===== config.mk =====
export PLATFORM = asap7
export DESIGN_NAME = ppi_bus_master
export DESIGN_NICKNAME = d
export VERILOG_FILES = /design/src/rtl/ppi_pkg.sv /design/src/rtl/ppi_bus_master_ppi_phase_timer.sv /design/src/rtl/ppi_bus_master.sv
export SDC_FILE = /design/constraint.sdc
export NUM_CORES = 1
export LEC_CHECK = 0
export ABC_AREA = 0
export BUFFER_PORTS_ARGS = -buffer_cell BUFx2_ASAP7_75t_R
export CAP_MARGIN = 20
export CORE_UTILIZATION = 56
export CORNER = BC
export DETAILED_ROUTE_END_ITERATION = 8
export PLACE_DENSITY_LB_ADDON = 0.08
export SLEW_MARGIN = 0
export SYNTH_ARGS = -nofsm -noshare
export SYNTH_HDL_FRONTEND = slang
export SYNTH_SLANG_ARGS = --single-unit

===== constraint.sdc =====
# times in ps, capacitances in fF
create_clock -name clk -period 490 [get_ports clk]
set_input_delay 24.5 -clock clk [delete_from_list [all_inputs] [get_ports clk]]
set_output_delay 24.5 -clock clk [all_outputs]
set_load 1 [all_outputs]

===== src/rtl/ppi_pkg.sv =====
// ppi_pkg: shared definitions for the 8255 PPI bus master.
//   state_t      - bus-cycle FSM states
//   PPI_*        - A1/A0 target encodings
//   DEF_*_CYC    - default phase lengths in clock cycles
//   ppi_max4     - helper used to size the phase timer
package ppi_pkg;

  typedef enum logic [2:0] {
    ST_IDLE    = 3'd0,
    ST_SETUP   = 3'd1,
    ST_STROBE  = 3'd2,
    ST_HOLD    = 3'd3,
    ST_RECOVER = 3'd4
  } state_t;

  localparam logic [1:0] PPI_PORT_A = 2'b00;
  localparam logic [1:0] PPI_PORT_B = 2'b01;
  localparam logic [1:0] PPI_PORT_C = 2'b10;
  localparam logic [1:0] PPI_CTRL   = 2'b11;

  localparam int DEF_SETUP_CYC    = 1;
  localparam int DEF_STROBE_CYC   = 2;
  localparam int DEF_HOLD_CYC     = 1;
  localparam int DEF_RECOVERY_CYC = 1;

  function automatic int ppi_max4(input int a, input int b, input int c, input int d);
    int m;
    m = a;
    if (b > m) m = b;
    if (c > m) m = c;
    if (d > m) m = d;
    return m;
  endfunction

endpackage


===== src/rtl/ppi_bus_master_ppi_phase_timer.sv =====
// ppi_phase_timer: loadable down-counter shared by all bus-cycle phases.
//   clk, rst  - clock, asynchronous active-high reset
//   load      - load load_val this cycle (takes priority over counting)
//   load_val  - phase length minus one
//   zero      - counter has reached 0 (current phase ends on this edge)
module ppi_phase_timer #(
  parameter int CNT_W = 1
) (
  input  logic             clk,
  input  logic             rst,
  input  logic             load,
  input  logic [CNT_W-1:0] load_val,
  output logic             zero
);

  logic [CNT_W-1:0] cnt;

  always_ff @(posedge clk or posedge rst) begin
    if (rst) begin
      cnt <= '0;
    end else if (load) begin
      cnt <= load_val;
    end else if (cnt != '0) begin
      cnt <= cnt - 1'b1;
    end
  end

  assign zero = (cnt == '0);

endmodule


===== src/rtl/ppi_bus_master.sv =====
// ppi_bus_master: turns single-cycle host requests into timed 8255 bus cycles.
//   Host side : req, we, addr, wdata in; ready, done, err, rdata out
//   Bus side  : CS, RD, WR, A1, A0, d_out, d_oe out; d_in in
//   clk / Reset (asynchronous, active-high)
// Every bus output is a register; the comb block only computes next values.
// A bus cycle is SETUP -> STROBE -> HOLD -> RECOVER, each phase length set by
// a parameter and timed by one shared down-counter loaded on phase entry.
module ppi_bus_master
  import ppi_pkg::*;
#(
  parameter int SETUP_CYC    = DEF_SETUP_CYC,
  parameter int STROBE_CYC   = DEF_STROBE_CYC,
  parameter int HOLD_CYC     = DEF_HOLD_CYC,
  parameter int RECOVERY_CYC = DEF_RECOVERY_CYC
) (
  input  logic       clk,
  input  logic       Reset,
  input  logic       req,
  input  logic       we,
  input  logic [1:0] addr,
  input  logic [7:0] wdata,
  output logic       ready,
  output logic       done,
  output logic       err,
  output logic [7:0] rdata,
  output logic       CS,
  output logic       RD,
  output logic       WR,
  output logic       A1,
  output logic       A0,
  output logic [7:0] d_out,
  output logic       d_oe,
  input  logic [7:0] d_in
);

  localparam int MAX_CYC = ppi_max4(SETUP_CYC, STROBE_CYC, HOLD_CYC, RECOVERY_CYC);
  // Counter holds at most MAX_CYC-1.
  localparam int CNT_W   = (MAX_CYC < 2) ? 1 : $clog2(MAX_CYC);

  localparam logic [CNT_W-1:0] LD_SETUP  = CNT_W'(SETUP_CYC - 1);
  localparam logic [CNT_W-1:0] LD_STROBE = CNT_W'(STROBE_CYC - 1);
  localparam logic [CNT_W-1:0] LD_HOLD   = CNT_W'(HOLD_CYC - 1);
  localparam logic [CNT_W-1:0] LD_RECOV  = CNT_W'(RECOVERY_CYC - 1);

  state_t           state, state_nxt;
  logic             we_q, we_nxt;
  logic             cs_nxt, rd_nxt, wr_nxt, doe_nxt, ready_nxt, done_nxt, err_nxt;
  logic [1:0]       a_nxt;
  logic [7:0]       dout_nxt, rdata_nxt;
  logic             tmr_load, tmr_zero;
  logic [CNT_W-1:0] tmr_val;

  ppi_phase_timer #(.CNT_W(CNT_W)) u_timer (
    .clk      (clk),
    .rst      (Reset),
    .load     (tmr_load),
    .load_val (tmr_val),
    .zero     (tmr_zero)
  );

  always_comb begin
    state_nxt = state;
    we_nxt    = we_q;
    cs_nxt    = CS;
    rd_nxt    = RD;
    wr_nxt    = WR;
    a_nxt     = {A1, A0};
    dout_nxt  = d_out;
    doe_nxt   = d_oe;
    rdata_nxt = rdata;
    ready_nxt = ready;
    done_nxt  = 1'b0;
    err_nxt   = 1'b0;
    tmr_load  = 1'b0;
    tmr_val   = '0;
    case (state)
      ST_IDLE: begin
        if (req && ready) begin
          // Reading the control word is not a legal 8255 access.
          if (!we && addr == PPI_CTRL) begin
            err_nxt = 1'b1;
          end else begin
            we_nxt    = we;
            a_nxt     = addr;
            cs_nxt    = 1'b0;
            ready_nxt = 1'b0;
            state_nxt = ST_SETUP;
            tmr_load  = 1'b1;
            tmr_val   = LD_SETUP;
            if (we) begin
              dout_nxt = wdata;
              doe_nxt  = 1'b1;
            end
          end
        end
      end
      ST_SETUP: begin
        if (tmr_zero) begin
          if (we_q) wr_nxt = 1'b0;
          else      rd_nxt = 1'b0;
          state_nxt = ST_STROBE;
          tmr_load  = 1'b1;
          tmr_val   = LD_STROBE;
        end
      end
      ST_STROBE: begin
        if (tmr_zero) begin
          // Capture on the same edge that raises RD.
          if (!we_q) rdata_nxt = d_in;
          rd_nxt    = 1'b1;
          wr_nxt    = 1'b1;
          state_nxt = ST_HOLD;
          tmr_load  = 1'b1;
          tmr_val   = LD_HOLD;
        end
      end
      ST_HOLD: begin
        if (tmr_zero) begin
          cs_nxt    = 1'b1;
          doe_nxt   = 1'b0;
          done_nxt  = 1'b1;
          state_nxt = ST_RECOVER;
          tmr_load  = 1'b1;
          tmr_val   = LD_RECOV;
        end
      end
      ST_RECOVER: begin
        if (tmr_zero) begin
          ready_nxt = 1'b1;
          state_nxt = ST_IDLE;
        end
      end
      default: begin
        state_nxt = ST_IDLE;
      end
    endcase
  end

  always_ff @(posedge clk or posedge Reset) begin
    if (Reset) begin
      state <= ST_IDLE;
      we_q  <= 1'b0;
      CS    <= 1'b1;
      RD    <= 1'b1;
      WR    <= 1'b1;
      A1    <= 1'b0;
      A0    <= 1'b0;
      d_out <= '0;
      d_oe  <= 1'b0;
      rdata <= '0;
      ready <= 1'b1;
      done  <= 1'b0;
      err   <= 1'b0;
    end else begin
      state <= state_nxt;
      we_q  <= we_nxt;
      CS    <= cs_nxt;
      RD    <= rd_nxt;
      WR    <= wr_nxt;
      {A1, A0} <= a_nxt;
      d_out <= dout_nxt;
      d_oe  <= doe_nxt;
      rdata <= rdata_nxt;
      ready <= ready_nxt;
      done  <= done_nxt;
      err   <= err_nxt;
    end
  end

endmodule


# After elaboration in Yosys (flattened, before gate mapping)
# Cells that the tools add are included.
# word_totals
regBits,30
wordCells,83
# classes
addsub,1
n_eq_ne,14
mux,34
n_bitwise,3
n_reduce_logical,17
# op_table
op,count
$mux W1,21
$reduce_and A4 Y1,5
$mux W3,6
$ne A2 B2 Y1 const B,9
$pmux W3 S5,1
$pmux W1 S2,6
$eq A3 B2 Y1 const B,2
$reduce_and A3 Y1,2
$reduce_and A6 Y1,1
$reduce_bool A2 Y1,3
$reduce_and A5 Y1,1
$eq A3 B1 Y1 const B,1
$eq A3 B3 Y1 const B,1
$logic_not A3 Y1,1
$not A1 Y1,3
$reduce_or A3 Y1,1
$eq A2 B2 Y1 const B,1
$logic_and A1 B1 Y1,2
$logic_not A1 Y1,1
$sub A1 B1 Y1 const B,1

# Depth between registers and ports, before layout
# Gate-level depths: netlist (run 1).
# depth
word_depth,6
mapped_depth,7
depth_no_buf,4

# Modules after synthesis
# From an unflattened synthesis (run 1), not the netlist that was laid out.
# hier_totals
cells_unflattened,146
area_unflattened_um2,21.360
# by_module_without_submodules
mod,n_inst,cells_per_inst,area_each_um2,seq_area_each_um2
ppi_bus_master,1,142,20.747,10.993
ppi_phase_timer,1,4,0.612,0.379

# Worst setup path before layout (run 1)
# OpenSTA, ideal clock, no wires.
# synth_timing
path_type,flip-flop to flip-flop
startpoint,register state[0]
endpoint,register rdata[0]
setup_ps,14.6
t_arrival_ps,156.6
required_ps,475.4
slack_ps,318.7
stages_incl_launch_ff,7
path_cell_list,DFFASRHQNx1 > INVx2 > OR5x1 > BUFx6f > BUFx12f > NAND2x1 > OA21x2
# synth_via
elab_chain_cells,2
# synth_rtl
item,line_no,text
"start, declared",ppi_bus_master.sv:45,"state_t state, state_nxt;"
"start signal, assigned",ppi_bus_master.sv:155,state <= state_nxt;
$eq A3 B2 Y1,ppi_bus_master.sv:76,case (state)
$reduce_and A3 Y1 (no line),-,
"end signal, assigned",ppi_bus_master.sv:163,rdata <= rdata_nxt;
"end, declared",ppi_bus_master.sv:25,"output logic [7:0] rdata,"
# Every way passes these cells.
# A chain may end at the register's enable or synchronous reset.

# Worst setup path after layout (run 1)
# layout_timing
startpoint,register state[1]
endpoint,register d_out[0]
# layout_via
elab_chain_cells,2
# layout_rtl
item,line_no,text
$logic_not A3 Y1,ppi_bus_master.sv:76,
$reduce_and A4 Y1 (no line),-,
"end signal, assigned",ppi_bus_master.sv:161,d_out <= dout_nxt;
"end, declared",ppi_bus_master.sv:31,"output logic [7:0] d_out,"
# Every way passes these cells.

==> results.yml, run 1 <==
critical_path:
  worstSetupPathType: "flop to flop"
  cp_cell_sequence: "NAND2x2, OR5x1, NAND2x1, OA21x2"
  r2r_cells: 4
  r2r_start: "state[1]$_DFFE_PP0P_"
  worst_path_largest_cell_delay_ps: 80
  startpoint: "state[1]$_DFFE_PP0P_"
  crit_fanout: 18
  end_kind: "flop"
  worst_path_max_delay_cell: "OR5x1"
  cp.buffers_inverters: 0
  cp.arrival_ps: 244
  cp_top_family: "simple AND/OR/NAND/NOR gates"
  startpoint_type: "flop"
  critPathRequiredTime_ps: 514
  timing.rr.end: "d_out[0]$_DFFE_PP0P_"
  rrSetupSlack_ps: 270
min_path:
  min_path_cells: 3
  min-delay-start: "wdata[7]"
  min_path_type: "input pin to flop"
  hold_end: "d_out[7]$_DFFE_PP0P_"
detailed_routing:
  antenna_left: 0
  drt_pre_antenna_iters: 2
  via_per_inst: 5.37
  totalWireLength_um: 378
  drt-initial-drc-count: 12
  drc: 0
  num_vias: 1492
  wl_per_cell_um: 1.36
yosys:
  synth_top_area_share: 0.541
  yosys.area.top_type: "DFFASRHQNx1"
  ys_warn_count: 1
  syn-cell-area_um2: 21.0
  ys_seq_elements: 30
  yosys.cell_types.count: 26
  synth.avg_cell_area_um2: 0.150
  ys_seq_area_frac: 0.541
  synthCells: 140
  synth.area.top_cells: "DFFASRHQNx1 (54%), OA21x2 (11%), NAND2x1 (7.1%)"
clock_tree:
  clock_path_buffers: 2
  cts-root-buf: "BUFx2"
  post-cts-setup-buffers: 0
  numCtsBuffers: 5
  cts-htree-levels: 2
  clock_latency_ps: 37
  clock-sinks: 30
  cts_tree: "built"
  clk_pin_slew_ps: 21
sta:
  fin_crit_sh: 0.448
  period_needed_ps: 220
  worst_pin_slew_ps: 193
  max_slew_margin: 0.397
  max_freq_ghz: 4.55
  rsz0062_at_grt: "no"
  setup_viol: 0
  fin_tns_setup_ps: 0
  fin_skew_ps: 3.45
  final-max-slew-violation-count: 0
  hold_violations: 0
floorplan:
  die_x_um: 8.13
  initial_core_util: 0.585
  io_pins: 47
  die_h_um: 8.13
  die-area_um2: 66.0
  num_rows: 22
  core_area_um2: 35.9
power_and_ir_drop:
  peakVddDrop_mv: 5.13
  power_leakage_nw: 12.8
  power.density_nw_per_um2: 17200
layout:
  fin_area_um2: 27.9
  final_common_cell: "BUFx2"
  fin_nets: 255
  antenna_cells: 0
  area_growth_pct: 32.8
  mostFrequentLayoutCells: "BUFx2 (70), INVx1 (31), DFFASRHQNx1 (30), TIEHIx1 (30), OA21x2 (22)"
  fin_util: 0.776
  drive_gt1_frac: 0.444
place:
  gp_congestion: 0.491
  place_hpwl_um: 273
  place_area_um2: 25.7
  io_buffers: 46
global_route:
  grt_pass1_vias: 1443
  overflow: 0
  grt.total_usage: 0.0749
  grt_pass1_wl_um: 622
  grt_max_degree: 31
flow_run:
  cap_viol_max_count: 0
status:
  outcome: "finished, final reports clean"
==> where the power goes <==
part | leakage, nW | internal (W) | switching, W
Sequential | 3.56 | 0.000156 | 0.0000414
Clock | 0.641 | 0.0000391 | 0.0000311
Combinational | 8.56 | 0.000121 | 0.0000900
==> worst max path at each step <==
| stage | end | slack (ps) | cells after the start |
|---|---|---|---|
| floorplan | rdata[0]$_DFFE_PP0P_ | 319 | 6 |
| detailed placement | d_out[0]$_DFFE_PP0P_ | 276 | 4 |
| global placement | d_out[1]$_DFFE_PP0P_ | 280 | 4 |
| global route | d_out[2]$_DFFE_PP0P_ | 266 | 4 |
| CTS | d_out[0]$_DFFE_PP0P_ | 274 | 4 |
| finish | d_out[0]$_DFFE_PP0P_ | 270 | 4 |
==> synth_stat cells <==
cell type and n:
INVx1 31, NOR3x1 1, TIEHIx1 1, OR4x1 2, BUFx6f 4, AND5x1 1
OAI21x1 2, OA211x2 1, BUFx12f 2, OR3x1 1, OA22x2 1, OAI22x1 1
NOR2x1 2, BUFx2 1, INVx2 1, NAND2x2 1, DFFASRHQNx1 30, AND2x2 2
AO21x1 3, NAND2x1 17, OR5x1 2, AOI21x1 3, OA21x2 22, AND3x1 4
INVx5 1, OR2x2 3
==> cell type report <==
class | count | area, µm²
tie cells | 30 | 1.31
inverters | 33 | 1.52
well taps | 44 | 1.28
repair buffers | 64 | 4.67
fillers | 163 | 8.03
clock buffers | 8 | 0.846
multi-input cells | 69 | 6.90
flip-flops and latches | 30 | 11.4
==> layer usage <==
layer / share of wire / GRT usage / vias to the layer above / routed length (µm)
M1: - / - / 589 / -
M2: 0.35 / 0.146 / 782 / 134
M3: 0.48 / 0.141 / 91 / 180
M4: 0.090 / 0.0400 / 30 / 34
M5: 0.074 / 0.0446 / 0 / 28
M6: 0 / 0 / 0 / 0
M7: 0 / 0 / - / 0
==> worst min-delay path, cell delays in order <==
cell,delay (ps)
BUFx2,10
BUFx2,12
OA21x2,16
==> flip-flops by register name (all words and copies together) (netlist names) <==
name and count:
err 1, d_out 8, done 1, RD 1
CS 1, A1 1, rdata 8, ready 1
we_q 1, state 3, d_oe 1, WR 1
A0 1, u_timer.cnt 1
==> repair_timing <==
item / in CTS / in global routing
endpoints found under the hold margin: 16 / 2
hold buffers: 16 / 2
resized for setup: 0 / 0
==> logic make-up (layout without fill, tap and decap cells) <==
logic type | count (synthesis) | count (layout) | share of synthesized area
AOI/OAI and AO/OA | 33 | 33 | 0.167
DFF | 30 | 30 | 0.541
and+or+nand+nor | 36 | 36 | 0.162
other | 1 | 30 | 0.00208
buffers and inverters | 40 | 105 | 0.128
==> per-stage QoR <==
step / hold slack, ps / setup WS, ps / total power (W) / cells
after floorplan: 28.6 / 319 / 0.000367 / 169
after global placement: 38.1 / 280 / 0.000403 / 252
after detailed placement: 38.5 / 276 / 0.000408 / 252
after CTS: 0.274 / 274 / 0.000480 / 276
after global routing: 8.76 / 266 / 0.000495 / 278
final: 11.3 / 270 / 0.000479 / 278
No activity file was read; power rests on OpenSTA's default activity.
==> inputs of run 2 (changes only) <==
--- a/config.mk
+++ b/config.mk
@@ -8,7 +8,7 @@
 export ABC_AREA = 0
 export BUFFER_PORTS_ARGS = -buffer_cell BUFx2_ASAP7_75t_R
 export CAP_MARGIN = 20
-export CORE_UTILIZATION = 56
+export CORE_UTILIZATION = 47
 export CORNER = BC
 export DETAILED_ROUTE_END_ITERATION = 8
 export PLACE_DENSITY_LB_ADDON = 0.08
==> constraint.sdc (replaced) <==
# times in ps, capacitances in fF
create_clock -name clk -period 188 [get_ports clk]
set_input_delay 9.4 -clock clk [delete_from_list [all_inputs] [get_ports clk]]
set_output_delay 9.4 -clock clk [all_outputs]
set_load 1 [all_outputs]
==> run 2 against run 1 <==
Compared with the run above:
- cell count rose by 12%
- sequential share of layout area fell by 3.3 points
- combinational power rose to 2.8 times the previous value
- clock power rose to 2.8 times the previous value
- critical path type unchanged
- highest routed layer unchanged
==> results.yml, run 2 (synthesized netlist as in run 1, its figures left out) <==
status:
  outcome: "finished, final reports clean"
detailed_routing:
  via_per_inst: 5.21
  dr.max_layer_used: "M5"
  antenna_left: 0
  drt_pre_antenna_iters: 3
  drc: 0
  drt-initial-drc-count: 21
  wl_m2_um: 156
  m3_length_um: 189
  route.m4.wl_um: 37
  wl_per_cell_um: 1.31
  num_vias: 1621
  totalWireLength_um: 406
sta:
  rsz0062_at_grt: "no"
  fin_crit_sh: 0.949
  worst_pin_slew_ps: 45.6
  setup_viol: 0
  final-max-slew-violation-count: 0
  fin_tns_setup_ps: 0
  hold_violations: 0
  max_freq_ghz: 5.60
  fin_skew_ps: 2.93
  max_slew_margin: 0.857
  period_needed_ps: 178
clock_tree:
  clock_path_buffers: 2
  cts-root-buf: "BUFx2"
  clock_latency_ps: 37
  numCtsBuffers: 5
  clk_pin_slew_ps: 21
  post-cts-setup-buffers: 0
  clock-sinks: 30
  cts-htree-levels: 2
  cts_tree: "built"
layout:
  area_growth_pct: 44.5
  reg_top3: "d_out x8, rdata x8, state x3"
  fin_nets: 284
  antenna_cells: 0
  drive_gt1_frac: 0.506
  nFillCells: 219
  final_common_cell: "BUFx2"
  mostFrequentLayoutCells: "BUFx2 (90), INVx1 (31), DFFASRHQNx1 (30), TIEHIx1 (30), OA21x2 (22)"
power_and_ir_drop:
  power_leakage_nw: 14.7
  finalPower_w: 0.00130
  peakVddDrop_mv: 9.26
  power.density_nw_per_um2: 42800
global_route:
  grt.total_usage: 0.0720
  grt_max_degree: 19
  grt_pass1_wl_um: 706
  overflow: 0
  grt_pass1_vias: 1624
critical_path:
  rrSetupSlack_ps: 10
  end_kind: "flop"
  worstSetupPathType: "flop to flop"
  critPathRequiredTime_ps: 212
  worst_path_max_delay_cell: "DFFASRHQNx1"
  cp.buffers_inverters: 1
  worst_path_largest_cell_delay_ps: 60
  cp.arrival_ps: 202
  crit_fanout: 18
  startpoint_type: "flop"
  cp_cell_sequence: "NAND2x2, OR5x1, BUFx6f, NAND2x1, OA21x2"
  cp_top_family: "simple AND/OR/NAND/NOR gates"
floorplan:
  initial_core_util: 0.488
  die-area_um2: 75.4
  io_pins: 47
  die_h_um: 8.69
  die_x_um: 8.69
  num_rows: 24
  core_area_um2: 43.0
place:
  place_hpwl_um: 292
  gp_congestion: 0.511
  io_buffers: 46
flow_run:
  cap_viol_max_count: 0
min_path:
  min_path_type: "input pin to flop"
## run 2: tightest hold or removal path: cells and delay by family
family | cells | cell delay (ps)
buf+inv | 3 | 31
compound gates | 1 | 7
simple gates | 1 | 9
## run 2: per-stage QoR
step | area (µm²) | hold WS [ps] | setup WS, ps | std cells | utilization
after floorplan | 22.3 | 13.5 | 16.7 | 169 | -
after global placement | 26.6 | 25.8 | 19.2 | 264 | 0.618
after detailed placement | 26.6 | 25.9 | 15.4 | 264 | 0.618
after CTS | 30.4 | 5.12 | 11.6 | 311 | 0.705
after global routing | 30.4 | 6.28 | 5.74 | 311 | 0.705
final | 30.4 | 6.13 | 9.57 | 311 | 0.705
## run 2: path summary, 6_finish.rpt
| path | from | to | cells past startpoint |
|---|---|---|---|
| min reg2reg | d_oe$_DFFE_PP0P_ | d_oe$_DFFE_PP0P_ | 1 |
| max reg2reg | state[1]$_DFFE_PP0P_ | d_out[5]$_DFFE_PP0P_ | 5 |
| min in group asynchronous | Reset | rdata[4]$_DFFE_PP0P_ | 5 |
| min | req | ready$_DFFE_PP1P_ | 5 |
| max in group asynchronous | Reset | ready$_DFFE_PP1P_ | 5 |
| max | state[1]$_DFFE_PP0P_ | d_out[5]$_DFFE_PP0P_ | 5 |
## run 2: metal layers
metal,vias up,GRT usage
M6,0,0
M3,88,0.138
M5,0,0.0328
M1,647,-
M4,27,0.0265
M2,859,0.157
M7,-,0
## run 2: where the power goes
| group | total, W | switching, W | internal, W |
|---|---|---|---|
| Combinational | 0.000601 | 0.000258 | 0.000343 |
| Sequential | 0.000501 | 0.0000949 | 0.000406 |
| Clock | 0.000197 | 0.0000866 | 0.000110 |
| Total | 0.00130 | 0.000440 | 0.000858 |
## run 2: final cells by class
| type | count | area [µm²] | share of cell area |
|---|---|---|---|
| Inverter | 33 | 1.52 | 0.0500 |
| Tap cell | 48 | 1.40 | 0.0461 |
| Clock inverter | 1 | 0.0729 | 0.00240 |
| Sequential cell | 30 | 11.4 | 0.375 |
| Multi-Input combinational cell | 69 | 6.90 | 0.227 |
| Timing Repair Buffer | 93 | 6.95 | 0.229 |
| Tie cell | 30 | 1.31 | 0.0432 |
| Clock buffer | 7 | 0.831 | 0.0274 |
## run 2: what timing repair did
action,4_1_cts,5_1_grt
endpoints found under the hold margin,50,0
resized for setup,0,0
setup endpoints to repair,0,0
hold buffers,39,0
